==> config.mk <==
export PLATFORM = asap7
export DESIGN_NAME = matrix_result_streamer
export DESIGN_NICKNAME = d
export VERILOG_FILES = /design/src/rtl/matrix_pkg.sv /design/src/rtl/matrix_index_gen.sv /design/src/rtl/matrix_result_streamer.sv
export SDC_FILE = /design/constraint.sdc
export NUM_CORES = 1
export LEC_CHECK = 0
export ABC_CLOCK_PERIOD_IN_PS = 950
export BUFFER_PORTS_ARGS = -buffer_cell BUFx2_ASAP7_75t_R
export CAP_MARGIN = 20
export CORE_MARGIN = 1.5
export CORE_UTILIZATION = 50
export CORNER = WC
export CTS_BUF_LIST = BUFx8_ASAP7_75t_R
export DETAILED_ROUTE_END_ITERATION = 8
export PLACE_DENSITY = 0.74
export SLEW_MARGIN = 15
export SYNTH_ARGS = -nofsm -noshare
export SYNTH_HDL_FRONTEND = slang
export SYNTH_SLANG_ARGS = --single-unit
==> constraint.sdc <==
# times in ps, capacitances in fF
create_clock -name clk -period 950 [get_ports clk]
set_input_delay 190 -clock clk [delete_from_list [all_inputs] [get_ports clk]]
set_output_delay 190 -clock clk [all_outputs]
set_load 0.5 [all_outputs]
==> src/rtl/matrix_pkg.sv <==
// Shared types and constants for the matrix result streamer.
// Holds the bank geometry, element/index types and the stream FSM states.
package matrix_pkg;

  localparam int DIM    = 3;
  localparam int N_ELEM = DIM * DIM;
  localparam int DATA_W = 32;
  localparam int IDX_W  = 4;

  typedef logic [DATA_W-1:0] elem_t;
  typedef logic [IDX_W-1:0]  idx_t;

  typedef enum logic [1:0] {
    IDLE   = 2'd0,
    STREAM = 2'd1,
    DONE   = 2'd2
  } stream_state_t;

endpackage

==> src/rtl/matrix_index_gen.sv <==
// Row/col emit-order counters for the result streamer.
// Ports: clk, rst_n, advance, clear in; index (bank select), last out.
module matrix_index_gen #(
  parameter int DIM       = 3,
  parameter int IDX_W     = 4,
  parameter bit COL_MAJOR = 1'b0
) (
  input  logic             clk,
  input  logic             rst_n,
  input  logic             advance,
  input  logic             clear,
  output logic [IDX_W-1:0] index,
  output logic             last
);

  localparam int CW = (DIM > 1) ? $clog2(DIM) : 1;
  localparam logic [CW-1:0] MAXC = CW'(DIM - 1);

  // row is the outer counter, col the inner one, in emit order
  logic [CW-1:0] row;
  logic [CW-1:0] col;
  int            e;

  always_ff @(posedge clk or negedge rst_n) begin
    if (!rst_n) begin
      row <= '0;
      col <= '0;
    end else if (clear) begin
      row <= '0;
      col <= '0;
    end else if (advance) begin
      if (col == MAXC) begin
        col <= '0;
        row <= (row == MAXC) ? '0 : row + 1'b1;
      end else begin
        col <= col + 1'b1;
      end
    end
  end

  always_comb begin
    e = 0;
    if (COL_MAJOR)
      e = int'(col) * DIM + int'(row);
    else
      e = int'(row) * DIM + int'(col);
    index = IDX_W'(e);
    last  = (row == MAXC) && (col == MAXC);
  end

endmodule

==> src/rtl/matrix_result_streamer.sv <==
// Snapshots the 3x3 result bank on start and streams it out beat by beat.
// Ports: clk, rst_n, start, mat_in, out_ready in; out_valid/data/index/last, busy, done out.
module matrix_result_streamer
  import matrix_pkg::*;
#(
  parameter int DATA_W    = 32,
  parameter int DIM       = 3,
  parameter int IDX_W     = 4,
  parameter bit COL_MAJOR = 1'b0,
  localparam int N_ELEM   = DIM * DIM
) (
  input  logic                     clk,
  input  logic                     rst_n,
  input  logic                     start,
  input  logic [N_ELEM*DATA_W-1:0] mat_in,
  input  logic                     out_ready,
  output logic                     out_valid,
  output logic [DATA_W-1:0]        out_data,
  output logic [IDX_W-1:0]         out_index,
  output logic                     out_last,
  output logic                     busy,
  output logic                     done
);

  stream_state_t     state;
  stream_state_t     state_n;
  logic [DATA_W-1:0] snap [N_ELEM];
  logic [IDX_W-1:0]  idx;
  logic              last;
  logic              advance;
  logic              clear;

  matrix_index_gen #(
    .DIM       (DIM),
    .IDX_W     (IDX_W),
    .COL_MAJOR (COL_MAJOR)
  ) u_idx (
    .clk     (clk),
    .rst_n   (rst_n),
    .advance (advance),
    .clear   (clear),
    .index   (idx),
    .last    (last)
  );

  always_ff @(posedge clk or negedge rst_n) begin
    if (!rst_n) begin
      state <= IDLE;
    end else begin
      state <= state_n;
    end
  end

  // private copy lets the producer reuse the bank mid-pass
  always_ff @(posedge clk or negedge rst_n) begin
    if (!rst_n) begin
      for (int j = 0; j < N_ELEM; j++)
        snap[j] <= '0;
    end else if (state == IDLE && start) begin
      for (int j = 0; j < N_ELEM; j++)
        snap[j] <= mat_in[j*DATA_W +: DATA_W];
    end
  end

  always_comb begin
    state_n = state;
    advance = 1'b0;
    clear   = 1'b0;
    unique case (state)
      IDLE: begin
        if (start) begin
          state_n = STREAM;
          clear   = 1'b1;
        end
      end
      STREAM: begin
        if (out_ready) begin
          advance = 1'b1;
          if (last)
            state_n = DONE;
        end
      end
      DONE:    state_n = IDLE;
      default: state_n = IDLE;
    endcase
  end

  always_comb begin
    out_valid = (state == STREAM);
    busy      = (state == STREAM);
    done      = (state == DONE);
    out_data  = out_valid ? snap[idx] : '0;
    out_index = out_valid ? idx : '0;
    out_last  = out_valid & last;
  end

endmodule

==> results by group, run 1 <==
Status
  • Status: finished, final reports clean

Logic synthesis
  • Leading area contributor after synthesis: DFFASRHQNx1
  • Yosys cell types: 26
  • Most frequent cells after synthesis: AO21x1, NOR2x1, DFFASRHQNx1
  • FF+latch count, synth: roughly 290
  • Top-count cell post-synth: AO21x1
  • Share of the synthesized area in the top cell type: 49.4%
  • Cells after Synth: 1502
  • Main flop type after synthesis: DFFASRHQNx1
  • Mapped Area: between 200 and 250 um2
  • Synth warnings: 1
  • Sequential area share after synthesis: 49.4%
  • Most area-consuming cells after synthesis: DFFASRHQNx1, AO21x1, NOR2x1
  • Syn avg cell area: about 0.15 um2
  • Post-synth ARST share: 100%

Finish
  • Post-route design area: 270 um2
  • Area Overhead vs Synth: 19.6%
  • Nets: between 2000 and 2500
  • # diodes: 0
  • Final Non-Filler Cells: roughly 2200
  • Share of cells above drive strength 1: approximately 30%

Clocking
  • Clock Latency Late Sink: 117 ps
  • Postcts setup bufs: 0
  • Root Buffer: BUFx8
  • CTS Hold Bufs: 0
  • H-tree depth: 2
  • Total CTS buffers: 39
  • # clock sinks: 294
  • Reg clk slew, reported paths: 20 ps
  • CTS tree: done
  • Clock tree buffer depth: 3
  • Post-CTS sizing: 0

Setup path
  • Peak fanout along the critical path: 42
  • Worst path bufs/invs: 3
  • Cell mode on critical path: OR3x1
  • Setup crit start kind: register
  • Kind of end point of the critical path: output pin
  • R2R Setup Slk: ~420 ps
  • Reg2Reg Launch Point: state[1]$_DFFE_PN0P_
  • Largest delay contributor family on the critical path: buffers and inverters
  • Critical path required time: 760 ps
  • Worst path cell trace: XNOR2x1 > OR3x1 > BUFx5 > BUFx16f > AOI221x1 > OR3x1 > OA211x2 > BUFx2
  • Worst Path Arrival: 752 ps
  • Setup CP Type: reg -> out
  • Max incr delay on CP: approximately 130 ps
  • Worst path slowest cell: DFFASRHQNx1
  • RR Endpoint: snap[98]$_DFFE_PN0P_
  • R2R depth: 4

GRT
  • Total grt overflow: 0
  • Tot GR Track Use: about an eighth
  • Largest net degree at the start of global routing: 92
  • First-pass GRT wire length: roughly 9600 um
  • Vias in the first global route: between 15000 and 20000

Placed design
  • Cell total after placement: about 2200
  • PortBufs: 331
  • Hpwl dp: between 4000 and 5000 um
  • DP Worst Slack: between 100 and 150 ps
  • DP Area: 259 um2
  • GP Congestion: between 0.6 and 0.7

Power and ir drop
  • Max IR drop VDD: roughly 3300 uV
  • Overall power: around 0.0019 W
  • Static Leak: around 2400 nW
  • Power density over the cells: slightly below 7000 mW/mm2

Floorplan
  • Initial Util: between 50% and 60%
  • I/O pins: 332
  • Die area: 588 um2
  • Rows: just under 80
  • Die Ht: approximately 24 um
  • Core area: roughly 450 um2
  • Die width: 24.2 um

STA
  • Final hold vios: 0
  • Setup_tns: 0 ps
  • Max Transition Viols Final: 0
  • Final setup skew: between 5 and 6 ps
  • Final setup vio count: 0
  • FMAX: between 1 and 1.5 GHz
  • Worst-Margin Slew: between 200 and 300 ps
  • Minimum clock period: between 900 and 1000 ps
  • Fin crit share: 99.1%
  • PnR worst setup slack: approximately 8 ps
  • Slew margin rel.: 17.4%
  • RSZ-0062 raised after global routing: false

Job
  • Max Cap Viol: 0

Drt
  • Initial DRC Count: just under 600
  • DRC viols: 0
  • Drt wl/cell: roughly 3 um
  • Antenna Nets Post-Route: 0
  • Drt pass-1 iters: 4
  • Post-detailed-routing wire length: about 6700 um
  • Via/cell ratio: between 7 and 8
  • Via count: roughly 17000

Worst hold path
  • HP Class: in -> async
[state kept, by name, indices dropped and copies added, names as in the netlist]
signal and cells:
u_idx.row 2, snap 288, u_idx.col 2, state 2
[cells in the final DEF (no fill, tap or decap), drive strengths merged, types with 3 or more instances in the layout]
cell type,count
BUF,428
AO21,338
NOR2,323
DFFASRHQN,294
TIEHI,294
AND2,115
OAI21,50
AO221,48
OA21,40
NAND2,35
AND4,20
OR3,19
INV,18
OA221,16
AOI221,16
OA211,16
AND3,6
XNOR2,3
[report_power, final]
part | internal [W] | switching [W]
logic | 0.000508 | 0.000499
clock network | 0.000149 | 0.000105
registers | 0.000496 | 0.000119
[stage by stage]
| stage | util [%] | hold slack, ps |
|---|---|---|
| global placement | 57.8 | 111 |
| floorplan | - | 107 |
| CTS | 60.0 | 90.7 |
| finish | 60.4 | 80.5 |
| detailed placement | 57.8 | 111 |
| global route | 60.4 | 82.7 |
[final cells by class]
| class | instances | area (um2) |
|---|---|---|
| multi-input cells | 1050 | 102 |
| tie cells | 294 | 12.9 |
| fillers | 2386 | 177 |
| clock inverters | 10 | 0.569 |
| inverters | 8 | 0.350 |
| clock buffers | 53 | 9.27 |
| well taps | 156 | 4.55 |
| flip-flops and latches | 294 | 111 |
| repair buffers | 375 | 28.6 |
[worst max-delay path by stage]
| stage | startpoint | endpoint | slack, ps | cells past startpoint |
|---|---|---|---|---|
| 6_report | u_idx.col[1]$_DFFE_PN0P_ | out_data[23] | 8 | 8 |
| 5_1_grt | u_idx.col[1]$_DFFE_PN0P_ | out_data[20] | 0.5 | 8 |
| 4_1_cts | u_idx.row[1]$_DFFE_PN0P_ | out_data[20] | 6 | 7 |
| 3_5_place_dp | u_idx.col[0]$_DFFE_PN0P_ | out_data[20] | 137 | 7 |
| 3_3_place_gp | u_idx.row[1]$_DFFE_PN0P_ | out_data[20] | 140 | 7 |
| 2_1_floorplan | u_idx.row[0]$_DFFE_PN0P_ | out_data[17] | 320 | 7 |
[routing by layer]
| metal | GRT usage, % | wire length (um) | vias to the layer above |
|---|---|---|---|
| M1 | - | - | 5957 |
| M2 | 29.5 | 2120 | 9339 |
| M3 | 25.7 | 3140 | 1530 |
| M4 | 5.03 | 982 | 271 |
| M5 | 5.10 | 433 | 2 |
| M6 | 0 | 2 | 0 |
| M7 | 0 | 0 | - |
[cells by family (layout without fill, tap and decap cells)]
kind of cell | count (synthesis) | after routing | share of synthesized area [%]
xor gates and xnor gates | 3 | 5 | 0.220
DFF | 294 | 294 | 49.4
AOI/OAI and AO/OA | 526 | 526 | 24.6
buffers and inverters | 159 | 446 | 5.48
and+or+nand+nor | 519 | 519 | 20.3
other | 1 | 294 | 0.0194
[worst register-to-register path: stages, from the launching register on]
cell         delay, ps
DFFASRHQNx1        103
AND3x2             153
BUFx6f             153
NOR2x1              73
AO21x1              41
Power figures use the tool's default switching activity.
==> run 2, diff against run 1 <==
- RECOVER_POWER: not set -> 100
==> run 2 against run 1 <==
Effect of this change: sequential cell count unchanged; via count increased by 0.89%; final area fell by 0.22%; highest routed layer is now M5; maximum frequency barely moved; critical path depth is the same; clock power barely moved; worst setup slack better by 0.13 ps; first-iteration DRC count is 2.4% higher; final cell count did not move; sequential share of layout area is 0.092 points higher; the flow now finishes with violations (max-slew violations); routed wire length rose by 0.33%.
==> results by group, run 2 (synthesis gave the netlist of run 1 again) <==
Finish
  • Post-route design area: between 200 and 300 um2
  • Commonest non-fill, non-tap cells in the layout: BUFx2, AO21x1, NOR2x1, DFFASRHQNx1, TIEHIx1
  • Area Overhead vs Synth: 19.3%
  • Share of cells above drive strength 1: between 20% and 30%
  • Commonest non-fill, non-tap cell in the layout: BUFx2
  • Max reg flops: 288
  • Largest reg by FF count: snap
  • Core Util, Final: approximately 60%
  • # diodes: 0
  • Nets: 2354
  • Final Non-Filler Cells: roughly 2200

Clocking
  • Total CTS buffers: 39
  • Post-CTS sizing: 0
  • Reg clk slew, reported paths: ~22 ps
  • Root Buffer: BUFx8
  • Clock Latency Late Sink: 118 ps
  • # clock sinks: between 200 and 300
  • Postcts setup bufs: 0
  • Clock tree buffer depth: 3
  • H-tree depth: 2
  • CTS Hold Bufs: 0
  • CTS tree: done

Power and ir drop
  • Switching fraction of total power: around two fifths
  • Power density over the cells: 6990 mW/mm2
  • Sequential Power Share: approximately 33%
  • Internal power: roughly 0.0012 W
  • NetSw: around 0.00072 W
  • Max IR drop VDD: ~3300 uV
  • Static Leak: between 2000 and 2500 nW
  • Clock power frac: 13.5%
  • Gate power share: 53.8%

GRT
  • Vias in the first global route: around 15000
  • M3 usage: 25.7%
  • First-pass GRT wire length: approximately 9600 um
  • Gr busiest metal: M2
  • Total grt overflow: 0
  • Global-route M4 utilization: under 10%
  • Largest net degree at the start of global routing: 92
  • GRT M2 Usage: 29.5%
  • Tot GR Track Use: a little over an eighth

Setup path
  • Worst Path Arrival: 752 ps
  • R2R Setup Slk: roughly 88 ps
  • Largest delay contributor family on the critical path: buffers and inverters
  • Worst path bufs/invs: 3
  • Setup crit start: u_idx.col[1]$_DFFE_PN0P_
  • Worst path slowest cell: DFFASRHQNx1
  • Setup CP Type: reg -> out
  • Critical path depth in cells: 8
  • R2R depth: 4
  • Kind of end point of the critical path: output pin
  • Worst path cell trace: XNOR2x1 > OR3x1 > BUFx5 > BUFx16f > AOI221x1 > OR3x1 > OA211x2 > BUFx2
  • End point of the critical path: out_data[23]
  • Reg2Reg Launch Point: state[1]$_DFFE_PN0P_
  • Cell mode on critical path: OR3x1
  • Setup crit start kind: register
  • Critical path required time: approximately 760 ps
  • RR Endpoint: snap[98]$_DFFE_PN0P_
  • Peak fanout along the critical path: 42
  • Max incr delay on CP: roughly 130 ps

Floorplan
  • Initial Util: 50.5%
  • Die width: roughly 24 um
  • Core area: ~450 um2
  • I/O pins: about 330
  • Die Ht: between 20 and 25 um
  • Die area: between 500 and 600 um2
  • Rows: a little under 80

Placed design
  • DP Worst Slack: approximately 140 ps
  • DP Area: approximately 260 um2
  • PortBufs: about 330
  • Hpwl dp: between 4000 and 5000 um
  • Cell total after placement: ~2200
  • GP Congestion: 0.604

STA
  • Setup_tns: 0 ps
  • Minimum clock period: 942 ps
  • FMAX: roughly 1.1 GHz
  • RSZ-0062 raised after global routing: false
  • Slew margin rel.: -92.9%
  • Final hold vios: 0
  • Final setup vio count: 0
  • PnR worst setup slack: about 8.3 ps
  • Max Transition Viols Final: approximately 600
  • Fin crit share: between 90% and 100%
  • Worst-Margin Slew: 617 ps
  • Final setup skew: roughly 6 ps

Worst hold path
  • HP Class: in -> reg

Drt
  • Drt pass-1 iters: 6
  • Via count: 17252
  • Via/cell ratio: a little under 8
  • Post-detailed-routing wire length: 6700 um
  • Initial DRC Count: 607
  • Drt wl/cell: roughly 3.0 um
  • Antenna Nets Post-Route: 0
  • DRC viols: 0

Status
  • Failing checks: max-slew violations
  • Status: finished, violations left

Job
  • Max Cap Viol: 0
## run 2: through the flow
step / total power, W / hold slack (ps)
2_1_floorplan: 0.00142 / 107
3_3_place_gp: 0.00160 / 111
3_5_place_dp: 0.00160 / 111
4_1_cts: 0.00186 / 90.7
5_1_grt: 0.00194 / 91.6
6_report: 0.00188 / 98.9
## run 2: worst reg2reg max path, delay by kind of cell, from the launching register on
kind,cells,stage delay (ps)
and+or+nand+nor,2,355
buffers and inverters,1,344
DFF,1,103
AOI/OAI and AO/OA,1,48
## run 2: cell type report
| cell class | instances | area [um2] |
|---|---|---|
| clock buffers | 53 | 9.27 |
| flip-flops and latches | 294 | 111 |
| clock inverters | 10 | 0.569 |
| multi-input cells | 1050 | 102 |
| well taps | 156 | 4.55 |
| repair buffers | 375 | 28.1 |
| fillers | 2397 | 178 |
| tie cells | 294 | 12.9 |
| inverters | 8 | 0.350 |
## run 2: worst min path at each step
stage / from / to / slack, ps / cells past startpoint
after global routing: mat_in[244] / snap[52]$_DFFE_PN0P_ / 92 / 2
after CTS: rst_n / snap[219]$_DFFE_PN0P_ / 91 / 1
after global placement: snap[274]$_DFFE_PN0P_ / snap[274]$_DFFE_PN0P_ / 111 / 2
after floorplan: snap[238]$_DFFE_PN0P_ / snap[238]$_DFFE_PN0P_ / 107 / 2
final: mat_in[134] / snap[134]$_DFFE_PN0P_ / 99 / 2
after detailed placement: snap[181]$_DFFE_PN0P_ / snap[181]$_DFFE_PN0P_ / 111 / 2
## run 2: power by group through the flow
stage	sequential [W]	combinational (W)	clock, W
floorplan	0.000588	0.000827	0
global placement	0.000619	0.000982	0
detailed placement	0.000619	0.000986	0
CTS	0.000615	0.000991	0.000255
global route	0.000622	0.00105	0.000265
finish	0.000615	0.00101	0.000254
## run 2: per-layer routing
metal / up-vias / routed length, um / share of wire [%]
M7: - / 0 / 0
M6: 0 / 0 / 0
M5: 0 / 429 / 6.4
M4: 268 / 990 / 15
M3: 1567 / 3160 / 47
M2: 9459 / 2120 / 32
M1: 5958 / - / -
==> run 3, diff against run 2 <==
- ABC_CLOCK_PERIOD_IN_PS: 950 -> 1150
- clock period: 950 -> 1150 ps (I/O delays scaled with it)
==> run 3 against run 2 <==
Effect of this change: the flow still finishes with violations (max-slew violations); total power down 18%; critical path depth down 1; register-to-register slack better by 230 ps; critical endpoint is now out_data[14].
==> results by group, run 3 (synthesis gave the netlist of run 1 again) <==
STA
  • Worst-Margin Slew: 645 ps
  • Slew margin rel.: -101%
  • Setup_tns: 0 ps
  • Final setup vio count: 0
  • Minimum clock period: between 1000 and 1500 ps
  • Max Transition Viols Final: 713
  • Hold_ws: 112 ps
  • Fin crit share: between 90 and 100%
  • Final hold vios: 0
  • PnR worst setup slack: around 86 ps
  • Final setup skew: around 6.5 ps
  • FMAX: 0.940 GHz
  • RSZ-0062 raised after global routing: false

Floorplan
  • Rows: 78
  • Die area: 588 um2
  • Core area: roughly 450 um2
  • I/O pins: approximately 330
  • Die Ht: ~24 um
  • Initial Util: around half
  • Die width: approximately 24 um

Clocking
  • Clock tree buffer depth: 3
  • H-tree depth: 2
  • Root Buffer: BUFx8
  • Post-CTS sizing: 0
  • CTS Hold Bufs: 0
  • Total CTS buffers: 39
  • # clock sinks: 294
  • Reg clk slew, reported paths: ~22 ps
  • Postcts setup bufs: 0
  • Clock Latency Late Sink: about 120 ps
  • CTS tree: done

Finish
  • Commonest non-fill, non-tap cells in the layout: BUFx2, AO21x1, NOR2x1, DFFASRHQNx1, TIEHIx1
  • Commonest non-fill, non-tap cell in the layout: BUFx2
  • Core Util, Final: 59.9%
  • Area of the multi-input gates: 102 um2
  • Filler cell count in the final layout: ~2400
  • Final Non-Filler Cells: between 2000 and 2500
  • Largest reg by FF count: snap
  • # diodes: 0
  • Share of cells above drive strength 1: between 20% and 30%
  • Nets: 2338
  • Max reg flops: about 290
  • FF+latch area: 111 um2
  • Area Overhead vs Synth: 18.5%

Setup path
  • Setup crit start: u_idx.row[1]$_DFFE_PN0P_
  • R2R depth: 4
  • Reg2Reg Launch Point: state[1]$_DFFE_PN0P_
  • Worst path bufs/invs: 2
  • Peak fanout along the critical path: 81
  • Worst path cell trace: XNOR2x1 > OR3x1 > BUFx3 > AOI221x1 > OR3x1 > OA211x2 > BUFx2
  • Worst path slowest cell: BUFx3
  • Setup crit start kind: register
  • End point of the critical path: out_data[14]
  • Critical path depth in cells: 7
  • Cell mode on critical path: OR3x1
  • Largest delay contributor family on the critical path: buffers and inverters
  • RR Endpoint: snap[8]$_DFFE_PN0P_
  • Setup CP Type: reg -> out
  • Worst Path Arrival: approximately 830 ps
  • Max incr delay on CP: 144 ps
  • Kind of end point of the critical path: output pin
  • Critical path required time: 920 ps
  • R2R Setup Slk: 316 ps

Drt
  • Via count: around 17000
  • Initial DRC Count: about 600
  • DRC viols: 0
  • Drt pass-1 iters: 4
  • Drt wl/cell: roughly 3.0 um
  • Via/cell ratio: about 7.6
  • Post-detailed-routing wire length: about 6700 um
  • Antenna Nets Post-Route: 0

Power and ir drop
  • NetSw: between 0.0005 and 0.0006 W
  • Sequential Power Share: between 30% and 40%
  • Switching fraction of total power: between 30% and 40%
  • Static Leak: ~2300 nW
  • Clock power frac: ~13%
  • Power density over the cells: 5770 mW/mm2
  • Internal power: ~0.00095 W
  • Gate power share: 53.1%
  • Max IR drop VDD: 2890 uV

Status
  • Status: finished, violations left
  • Failing checks: max-slew violations

GRT
  • Largest net degree at the start of global routing: 92
  • First-pass GRT wire length: a little under 10000 um
  • Vias in the first global route: 15277
  • Total grt overflow: 0
  • Tot GR Track Use: between 10% and 20%

Placed design
  • Cell total after placement: approximately 2200
  • PortBufs: between 300 and 400
  • DP Worst Slack: approximately 280 ps
  • GP Congestion: between 0.6 and 0.7
  • Hpwl dp: 5120 um

Worst hold path
  • HP Class: reg -> reg

Job
  • Max Cap Viol: 0
==> run 3: changes by cell type in the layout (fill, tap and decap cells not counted), sizes merged <==
cell	previous run	this run
BUF	428	412
INV	18	27
XNOR2	3	2
XOR2	2	1
==> run 3: metal layers <==
layer | vias to the layer above | wire length [um] | global-route usage (%)
M7 | - | 0 | 0
M6 | 0 | 10 | 0.187
M5 | 2 | 416 | 4.87
M4 | 267 | 923 | 5.30
M3 | 1413 | 3290 | 27.5
M2 | 9336 | 2100 | 28.3
M1 | 5934 | - | -
==> run 3: stage by stage <==
stage               power [W]  instance area [um2]
CTS                   0.00154                  268
finish                0.00154                  268
floorplan             0.00117                  239
detailed placement    0.00133                  258
global route          0.00159                  268
global placement      0.00132                  258
==> run 3: cell type report <==
cell class | instances | share of cell area (%)
sequential | 294 | 41.6
multi-input combinational | 1048 | 38.1
clock inverter | 19 | 0.360
tie | 294 | 4.80
inverter | 8 | 0.131
timing repair buffer | 361 | 9.95
clock buffer | 51 | 3.33
tap | 156 | 1.70
==> run 3: how the worst min path moves through the flow <==
stage / cells after the start / from / slack (ps) / end
3_5_place_dp: 2 / snap[278]$_DFFE_PN0P_ / 111 / snap[278]$_DFFE_PN0P_
5_1_grt: 2 / snap[56]$_DFFE_PN0P_ / 115 / snap[56]$_DFFE_PN0P_
2_1_floorplan: 2 / snap[238]$_DFFE_PN0P_ / 107 / snap[238]$_DFFE_PN0P_
6_report: 2 / snap[211]$_DFFE_PN0P_ / 112 / snap[211]$_DFFE_PN0P_
4_1_cts: 2 / snap[278]$_DFFE_PN0P_ / 113 / snap[278]$_DFFE_PN0P_
3_3_place_gp: 2 / snap[112]$_DFFE_PN0P_ / 111 / snap[112]$_DFFE_PN0P_
==> run 3: worst reg2reg max path: stages (launching register included) <==
cell and delay [ps]:
DFFASRHQNx1 102, AND3x1 161, BUFx2 298, BUFx2 188, AO21x1 52
==> run 3: power by group through the flow <==
stage                     Clock, W  Sequential (W)  Combinational, W
after floorplan                  0        0.000486          0.000683
after global placement           0        0.000520          0.000803
after detailed placement         0        0.000520          0.000807
after CTS                 0.000207        0.000517          0.000811
after global routing      0.000216        0.000523          0.000852
final                     0.000207        0.000517          0.000820
